===== config.mk =====
export PLATFORM = ihp-sg13g2
export DESIGN_NAME = automatic_washing_machine_system
export DESIGN_NICKNAME = d
export VERILOG_FILES = /design/src/rtl/automatic_washing_machine_system_pkg.sv /design/src/rtl/automatic_washing_machine_system_output_decode.sv /design/src/rtl/automatic_washing_machine_system.sv
export SDC_FILE = /design/constraint.sdc
export NUM_CORES = 1
export LEC_CHECK = 0
export BUFFER_PORTS_ARGS = -buffer_cell sg13g2_buf_2
export CAP_MARGIN = 15
export CORE_AREA = 20 20 83 86
export CTS_CLUSTER_SIZE = 8
export DETAILED_ROUTE_END_ITERATION = 8
export DIE_AREA = 0 0 103 106
export PLACE_DENSITY = 0.3
export SLEW_MARGIN = 20
export SYNTH_ARGS = -nofsm -noshare
export SYNTH_HDL_FRONTEND = slang
export SYNTH_SLANG_ARGS = --single-unit

===== constraint.sdc =====
create_clock -name clk -period 0.9 [get_ports clk]
set_clock_uncertainty 0.1 [all_clocks]
set_input_delay 0 -clock clk [delete_from_list [all_inputs] [get_ports clk]]
set_output_delay 0 -clock clk [all_outputs]
set_load 0.01 [all_outputs]

===== src/rtl/automatic_washing_machine_system_pkg.sv =====
// Shared types for the washing machine controller: phase encoding and output bundle.
// Latency: n/a (types only).
// Backpressure: n/a (types only).
package washer_pkg;

  typedef enum logic [2:0] {
    IDLE          = 3'd0,
    CHECK_DOOR    = 3'd1,
    FILL_WATER    = 3'd2,
    ADD_DETERGENT = 3'd3,
    WASH          = 3'd4,
    DRAIN_WATER   = 3'd5,
    SPIN          = 3'd6,
    DONE          = 3'd7
  } washer_state_t;

  typedef struct packed {
    logic door_lock;
    logic motor_on;
    logic fill_valve_on;
    logic drain_valve_on;
    logic done;
  } washer_out_t;

endpackage


===== src/rtl/automatic_washing_machine_system_output_decode.sv =====
// Combinational map from controller phase to the five actuator/status outputs.
// Latency: purely combinational, zero cycles.
// Backpressure: none; outputs follow the state input directly.
module washer_output_decode
  import washer_pkg::*;
(
  input  logic [2:0] state_i,
  output logic       door_lock_o,
  output logic       motor_on_o,
  output logic       fill_valve_on_o,
  output logic       drain_valve_on_o,
  output logic       done_o
);

  washer_out_t out_s;

  // Decode each phase to its actuator set; everything not listed stays off.
  always_comb begin
    out_s = '0;
    case (washer_state_t'(state_i))
      FILL_WATER: begin
        out_s.door_lock     = 1'b1;
        out_s.fill_valve_on = 1'b1;
      end
      ADD_DETERGENT: begin
        out_s.door_lock = 1'b1;
      end
      WASH: begin
        out_s.door_lock = 1'b1;
        out_s.motor_on  = 1'b1;
      end
      DRAIN_WATER: begin
        out_s.door_lock      = 1'b1;
        out_s.drain_valve_on = 1'b1;
      end
      SPIN: begin
        out_s.door_lock      = 1'b1;
        out_s.motor_on       = 1'b1;
        out_s.drain_valve_on = 1'b1;
      end
      DONE: begin
        out_s.done = 1'b1;
      end
      default: out_s = '0;
    endcase
  end

  assign door_lock_o      = out_s.door_lock;
  assign motor_on_o       = out_s.motor_on;
  assign fill_valve_on_o  = out_s.fill_valve_on;
  assign drain_valve_on_o = out_s.drain_valve_on;
  assign done_o           = out_s.done;

endmodule


===== src/rtl/automatic_washing_machine_system.sv =====
// Moore sequencer for a front-loader: door check, fill, detergent, wash, drain, spin, done.
// Latency: one clock from a sampled exit input to the new phase's outputs.
// Backpressure: none; each phase waits on its own handshake input, done holds until start drops.
module automatic_washing_machine_system
  import washer_pkg::*;
(
  input  logic clk,
  input  logic rst,
  input  logic start,
  input  logic door_close,
  input  logic filled,
  input  logic detergent_added,
  input  logic cycle_timeout,
  input  logic drained,
  input  logic spin_timeout,
  output logic door_lock,
  output logic motor_on,
  output logic fill_valve_on,
  output logic drain_valve_on,
  output logic done
);

  washer_state_t state_q;
  washer_state_t state_d;

  // State register; reset is asynchronous and low-active so actuators drop without a clock.
  always_ff @(posedge clk or negedge rst) begin
    if (!rst) begin
      state_q <= IDLE;
    end else begin
      state_q <= state_d;
    end
  end

  // Next-state: each phase looks only at its own exit input, no edge detection.
  always_comb begin
    state_d = state_q;
    case (state_q)
      IDLE:          if (start)           state_d = CHECK_DOOR;
      CHECK_DOOR: begin
        if (door_close)      state_d = FILL_WATER;
        else if (!start)     state_d = IDLE;
      end
      FILL_WATER:    if (filled)          state_d = ADD_DETERGENT;
      ADD_DETERGENT: if (detergent_added) state_d = WASH;
      WASH:          if (cycle_timeout)   state_d = DRAIN_WATER;
      DRAIN_WATER:   if (drained)         state_d = SPIN;
      SPIN:          if (spin_timeout)    state_d = DONE;
      DONE:          if (!start)          state_d = IDLE;
      default:                            state_d = IDLE;
    endcase
  end

  washer_output_decode u_decode (
    .state_i          (state_q),
    .door_lock_o      (door_lock),
    .motor_on_o       (motor_on),
    .fill_valve_on_o  (fill_valve_on),
    .drain_valve_on_o (drain_valve_on),
    .done_o           (done)
  );

endmodule


# == After elaboration in Yosys (flattened, before gate mapping) ==
# Cells that the tools add are included.
# word_totals
reg_bits,3
inputBits,9
output_inout_bits,5
word_cells,33
# classes
n_reduce_logical,5
mux,14
eq_ne,13
# op_table
operator,n
3-bit 2-to-1 mux,8
3-bit one-hot mux with 8 select lines,1
3-bit equality test (second input constant),4
2-bit inequality test (second input constant),6
3-bit by 2-bit equality test with 1-bit output (second input constant),2
6-bit AND reduction,1
1-bit 2-to-1 mux,5
5-bit OR reduction,1
2-bit OR reduction,2
3-bit by 1-bit equality test with 1-bit output (second input constant),1
3-bit logical NOT,1

# == Longest topological paths before layout ==
# Gate-level depths: netlist of run 1.
# logic_depth
word_depth,3
depth_mapped,5
mapped_depth_nobuf,4

# == Hierarchy ==
# Synthesis of run 1 repeated with hierarchy kept, for this count alone.
# hier_totals
cells_unflattened,38
area_unflattened_um2,551.6
# modules_own_cells
module,seq_area_each_um2,area_per_inst_um2,cells_per_inst,instances
automatic_washing_machine_system,147.0,480.8,30,1
washer_output_decode,0.0,70.8,8,1

# == Worst setup path after synthesis of run 1 ==
# Ideal clock, no wire load.
# synth_timing
kind,flip-flop to flip-flop
start,reg state_q[0]
end,reg state_q[1]
setup_ns,0.122
n_path_buf,1
setup_slack_ns,-0.030
period_less_slack_ns,0.930
required_ns,0.678
path_stages_with_launch,5
arrival_time_ns,0.708
cell_sequence,dfrbpq_1 buf_8 o21ai_1 mux4_1 mux2_1
# synth_via
elab_chain_len,3
word_cells_on_any_way,16
classes_between,eq/ne: 13; mux: 1; reduce/logical: 2
# synth_lines
item,line,source
start: declaration,automatic_washing_machine_system.sv:23,washer_state_t state_q;
start signal: assignment,automatic_washing_machine_system.sv:31,state_q <= state_d;
3-bit equality test (tied with other cells),automatic_washing_machine_system.sv:38,case (state_q)
2-bit inequality test (no source line),n/a,
6-bit AND reduction (no source line),n/a,
# Parallel ways exist; a longest one is shown, timed or not.
# A chain may end at the register's enable or synchronous reset.

# == Worst setup path in the final report of run 1 ==
# layout_timing
start,reg state_q[0]
end,reg state_q[0]
# layout_via
elab_chain_len,3
word_cells_on_any_way,18
classes_between,eq/ne: 13; mux: 3; reduce/logical: 2
# layout_lines
item,line
3-bit equality test (tied with other cells),automatic_washing_machine_system.sv:38
2-bit inequality test (no source line) or 3-bit 2-to-1 mux (tied branches),n/a
6-bit AND reduction (no source line) or 3-bit one-hot mux with 8 select lines (tied branches),n/a
# Parallel ways exist; a longest one is shown, timed or not.

==> results of run 1 <==
==> synthesized netlist by cell type <==
library cell,instances
mux2_1,2
nand3_1,2
nand2_1,1
a21oi_1,2
nor3_1,1
dfrbpq_1,3
buf_2,1
nor2_1,5
nand2b_1,3
buf_8,2
a22oi_1,1
o21ai_1,6
and2_1,1
inv_1,5
mux4_1,1
==> logic make-up (layout without fill, tap and decap cells) <==
logic type             Yosys count  after routing
muxes                            3              3
and+or+nand+nor                 13             13
buffers and inverters            8             34
DFF                              3              3
AOI/OAI and AO/OA                9              9
==> repair_timing <==
| action | CTS | global route |
|---|---|---|
| hold buffers | 3 | 0 |
| pin swaps | 0 | 3 |
| gates resized for setup | 1 | 10 |
| endpoints found under the setup margin | 6 | 6 |
| hold endpoints to repair | 4 | 0 |
==> stage by stage <==
| stage | cell area (um2) | setup TNS [ps] |
|---|---|---|
| finish | 767 | -47.3 |
| floorplan | 497 | -13.0 |
| CTS | 709 | -51.5 |
| detailed placement | 626 | -21.5 |
| global placement | 626 | -8.64 |
| global route | 767 | -200 |
==> final timing paths <==
path | startpoint | cells after the start | endpoint
setup / recovery | state_q[0] | 4 | state_q[0]
hold / removal | door_close | 4 | state_q[1]
setup reg to reg | state_q[0] | 4 | state_q[0]
hold reg to reg | state_q[2] | 3 | state_q[2]
max in group asynchronous | rst | 2 | state_q[1]
min in group asynchronous | rst | 2 | state_q[2]
==> where the power goes <==
| group | internal [mW] | switching, mW |
|---|---|---|
| registers | 0.288 | 0.0799 |
| logic | 0.399 | 0.290 |
| clock network | 0.0683 | 0.0452 |
| total | 0.755 | 0.415 |
==> worst register-to-register path: cells and delay by family, from the launching register on <==
family | cells | stage delay, ps
compound gates | 1 | 50
flops | 1 | 220
mux | 2 | 370
simple gates | 1 | 70
==> cell type report <==
| cell class | instances | area (um2) | area share, % |
|---|---|---|---|
| multi-input cells | 25 | 278 | 36.2 |
| flip-flops and latches | 3 | 151 | 19.6 |
| clock inverters | 1 | 5.44 | 0.709 |
| repair buffers | 25 | 267 | 34.8 |
| inverters | 5 | 39.9 | 5.20 |
| clock buffers | 3 | 27.2 | 3.55 |
==> metal layers <==
metal | GRT usage (%) | share of wire, % | vias to the layer above
Metal3 | 2.70 | 38 | 0
Metal5 | 0 | 0 | -
Metal4 | 0 | 0 | 0
Metal2 | 5.01 | 62 | 107
Metal1 | - | - | 173
==> cell usage in the layout (no fill, tap or decap) <==
cell and instances:
dfrbpq_2 2, nand2_2 1, nand3_1 2, a22oi_1 1, buf_2 17, dfrbpq_1 1, mux4_1 1, o21ai_1 6
nor2_1 4, nand2b_1 3, a21oi_2 1, nor3_1 1, and2_1 1, inv_1 5, nor2_2 1, mux2_1 2
buf_1 6, inv_8 1, buf_8 2, dlygate4sd3_1 3, a21oi_1 1
==> flow_summary.json, run 1 <==
{
  "status": "complete, but fails checks",
  "violations": "negative setup slack",
  "cp_max_fo": 7,
  "num-nets-final": 72,
  "netlist_instances": 36,
  "nWellTaps": 0,
  "yosys-top-cells-area": "dfrbpq_1 30%, o21ai_1 11%, buf_8 9.5%",
  "r2r_slack_ps": -20,
  "vdd_drop_max_v": 0.00428,
  "drt-initial-drc-count": 21,
  "overflow": 0,
  "maxSlewViolCount": 0,
  "globalplace.congestion": 0.473,
  "p_per_area_mw_per_mm2": 1520,
  "io-pin-count": 14,
  "critPathKind": "reg -> reg",
  "vias": 280,
  "path_cells": "nand2b_1 -> o21ai_1 -> mux4_1 -> mux2_1",
  "worstSetupEndpointType": "register",
  "grt_use_total_pct": 1.84,
  "synth-seq-cells": 3,
  "worst_slack_ps": -23.8,
  "cap_violations": 0,
  "final_antenna_net_count": 0,
  "power.leakage_nw": 188,
  "cts_buffers": 3,
  "cts_buffer_depth": 2,
  "grt_pass1_wl_um": 2000,
  "nFillCells": 294,
  "synth.distinct_cells": 15,
  "insertion_delay_ps": 140,
  "die_height_um": 106,
  "wl_metal2_um": 805,
  "largest_register_ffs": 3,
  "regMostFlops": "state_q",
  "cts-root-buf": "buf_2",
  "setup_viol_count_final": 2,
  "syn_area_um2": 495,
  "yosys.area.top_type": "dfrbpq_1",
  "detail_route.first_pass.iterations": 2,
  "finalPower_mw": 1.17,
  "synthSimpleGateAreaFrac_pct": 21.6,
  "synth_comb_area_leader": "simple AND/OR/NAND/NOR gates",
  "required_ps": 820,
  "netlist.area_leader.share_pct": 29.7,
  "yosys_warnings": 1,
  "place_inst": 55,
  "die_area_mm2": 0.0109,
  "fin_util_pct": 20.3,
  "wl_per_cell_um": 21.1,
  "synth_compound_area_share_pct": 16.8,
  "rsz0062_at_grt": "yes",
  "grt_pass1_vias": 311,
  "syn_to_final_growth_pct": 54.9,
  "timing.fmax_mhz": 1080,
  "drt-vias-per-instance": 4.52,
  "slowest_delay_ps": 220,
  "grt_max_degree": 9,
  "finalCritPeriodShare_pct": 103,
  "placementRows": 16,
  "cp-start-kind": "register",
  "htreeDepth": 1,
  "cp_num_buf_inv": 0,
  "whs_ps": 103,
  "syn_area_per_cell_um2": 13.8,
  "post-place-ws_ps": -11.1,
  "fin_cells": 62,
  "hold_viol": 0,
  "n_antenna_cell": 0,
  "post-route-min-period_ps": 924,
  "synth_xor_area_share_pct": 0,
  "cts_setup_buffers": 0,
  "drc_errors": 0,
  "top_regs": "state_q x3",
  "critPathTopFamily": "multiplexers",
  "dp_hpwl_um": 1060,
  "tightest_slew_ps": 156,
  "portBuffers": 13,
  "syn-num-nets": 45,
  "die_x_um": 103,
  "antenna_found_initial": 0,
  "metal4_length_um": 0,
  "cts.clk_slew.worst_paths_ps": 30,
  "worst_ep_arrival_time_ps": 850,
  "dr_wl_metal3_um": 502,
  "wirelength_um": 1310,
  "synth_mux_area_share_pct": 15.0,
  "max-slew-margin-rel_pct": 93.8,
  "drv_fanout": 0,
  "coreArea_mm2": 0.00377,
  "drive_gt1_share_pct": 40.3,
  "initial_core_util_pct": 13.1,
  "worstHoldPathType": "in -> reg",
  "cts_tree": "done",
  "ys_seq_area_share_pct": 29.7,
  "cts.sinks": 3,
  "crit_slowest_cell": "dfrbpq_2"
}
(Power assumes the default switching activity.)
==> inputs of run 2 (changes only) <==
--- a/config.mk
+++ b/config.mk
@@ -8,7 +8,6 @@
 export BUFFER_PORTS_ARGS = -buffer_cell sg13g2_buf_2
 export CAP_MARGIN = 15
 export CORE_AREA = 20 20 83 86
-export CTS_CLUSTER_SIZE = 8
 export DETAILED_ROUTE_END_ITERATION = 8
 export DIE_AREA = 0 0 103 106
 export PLACE_DENSITY = 0.3
==> constraint.sdc (replaced) <==
create_clock -name clk -period 0.99 [get_ports clk]
set_clock_uncertainty 0.1 [all_clocks]
set_input_delay 0 -clock clk [delete_from_list [all_inputs] [get_ports clk]]
set_output_delay 0 -clock clk [all_outputs]
set_load 0.01 [all_outputs]
==> flow_summary.json, run 2 (synthesis gave the netlist of run 1 again) <==
{
  "rr_worst_depth": 4,
  "cts_tree": "done",
  "seqPwrFrac_pct": 35.7,
  "drc_errors": 0,
  "vdd_drop_max_v": 0.00774,
  "overflow": 0,
  "top_layer_used": "Metal4",
  "syn_to_final_growth_pct": 37.0,
  "hold_viol": 0,
  "vias": 263,
  "worst_slack_ps": 54.8,
  "dpl-instance-area_um2": 595,
  "slowest_delay_ps": 200,
  "required_ps": 910,
  "final_cell_mix": "17 x buf_2, 6 x inv_1, 6 x o21ai_1, 5 x nor2_1",
  "place_inst": 50,
  "drt-vias-per-instance": 4.61,
  "switching_share_pct": 35.0,
  "detail_route.first_pass.iterations": 4,
  "grt_max_degree": 9,
  "dp_hpwl_um": 1030,
  "critPathKind": "reg -> reg",
  "power.share.clock_pct": 11.3,
  "cts_setup_buffers": 0,
  "portBuffers": 13,
  "wl_per_cell_um": 21.4,
  "drive_gt1_share_pct": 33.3,
  "reg2reg_to": "state_q[1]",
  "power_switching_mw": 0.317,
  "setup_viol_count_final": 0,
  "largest_register_ffs": 3,
  "n_antenna_cell": 0,
  "io-pin-count": 14,
  "die_area_mm2": 0.0109,
  "coreArea_mm2": 0.00377,
  "cp-start-kind": "register",
  "cap_violations": 0,
  "combPwrFrac_pct": 53.0,
  "max-slew-margin-rel_pct": 94.3,
  "cts.clk_slew.worst_paths_ps": 30,
  "metal4_length_um": 7,
  "final_antenna_net_count": 0,
  "wl_metal2_um": 784,
  "final_cell_area_um2": 679,
  "dr_wl_metal3_um": 430,
  "cts.sinks": 3,
  "cts_buffers": 3,
  "final_common_cell": "buf_2",
  "die_x_um": 103,
  "initial_core_util_pct": 13.1,
  "cts_buffer_depth": 2,
  "tightest_slew_ps": 144,
  "htreeDepth": 1,
  "drt-initial-drc-count": 4,
  "regMostFlops": "state_q",
  "top_regs": "state_q x3",
  "globalplace.congestion": 0.472,
  "insertion_delay_ps": 140,
  "grt_use_total_pct": 1.79,
  "worstHoldPathType": "in -> reg",
  "power.leakage_nw": 194,
  "rsz0062_at_grt": "yes",
  "grt_pass1_wl_um": 1930,
  "nFillCells": 291,
  "crit_slowest_cell": "dfrbpq_2",
  "timing.fmax_mhz": 1070,
  "nWellTaps": 0,
  "r2r_slack_ps": 50,
  "cp_max_fo": 8,
  "whs_ps": 94.8,
  "die_height_um": 106,
  "fin_cells": 57,
  "wirelength_um": 1220,
  "post-route-min-period_ps": 935,
  "p_int_mw": 0.590,
  "crit_end": "state_q[1]",
  "r2r-start": "state_q[0]",
  "fin_util_pct": 18.0,
  "grt_pass1_vias": 308,
  "worst_ep_arrival_time_ps": 860,
  "worstSetupEndpointType": "register",
  "startpoint": "state_q[0]",
  "placementRows": 16,
  "finalPower_mw": 0.908,
  "p_per_area_mw_per_mm2": 1340,
  "status": "finished clean",
  "finalSetupTns_ps": 0,
  "num-nets-final": 67,
  "drv_fanout": 0,
  "cts-root-buf": "buf_2",
  "post-place-ws_ps": 17.7,
  "finalCritPeriodShare_pct": 94.5,
  "path_cells": "buf_4 -> nor2_1 -> mux4_1 -> mux2_1",
  "antenna_found_initial": 0,
  "maxSlewViolCount": 0
}
-- run 2: metal layers --
metal | global-route usage, % | vias up
Metal1 | - | 163
Metal3 | 2.30 | 2
Metal5 | 0 | -
Metal4 | 0 | 0
Metal2 | 5.33 | 98
-- run 2: final cells by class --
cell class                      count  area [um2]  share of cell area (%)
Clock buffer                        3        27.2                    4.01
Clock inverter                      1        5.44                   0.802
Inverter                            5        27.2                    4.01
Sequential cell                     3         149                    21.9
Timing Repair Buffer               20         205                    30.2
Multi-Input combinational cell     25         265                    39.0
-- run 2: repair_timing --
action,in CTS,in global routing
endpoints found under the setup margin,0,3
hold buffers,3,0
gates resized for setup,0,1
endpoints found under the hold margin,4,0
-- run 2: worst min path at each step --
stage | from | endpoint | cells after the start
floorplan | rst | state_q[0] | 0
global placement | rst | state_q[1] | 1
detailed placement | rst | state_q[0] | 1
CTS | door_close | state_q[1] | 4
global route | door_close | state_q[0] | 5
finish | door_close | state_q[1] | 4
-- run 2: power by group through the flow --
stage / combinational (mW) / sequential (mW) / clock, mW
after floorplan: 0.425 / 0.276 / 0
after global placement: 0.494 / 0.331 / 0
after detailed placement: 0.492 / 0.324 / 0
after CTS: 0.497 / 0.325 / 0.105
after global routing: 0.545 / 0.338 / 0.112
final: 0.482 / 0.324 / 0.102
-- run 2: worst max-delay path: cells and delay by family, from the launching register on --
kind | cells | cell delay (ps)
muxes | 2 | 350
buffers and inverters | 1 | 100
and+or+nand+nor | 1 | 70
DFF | 1 | 200
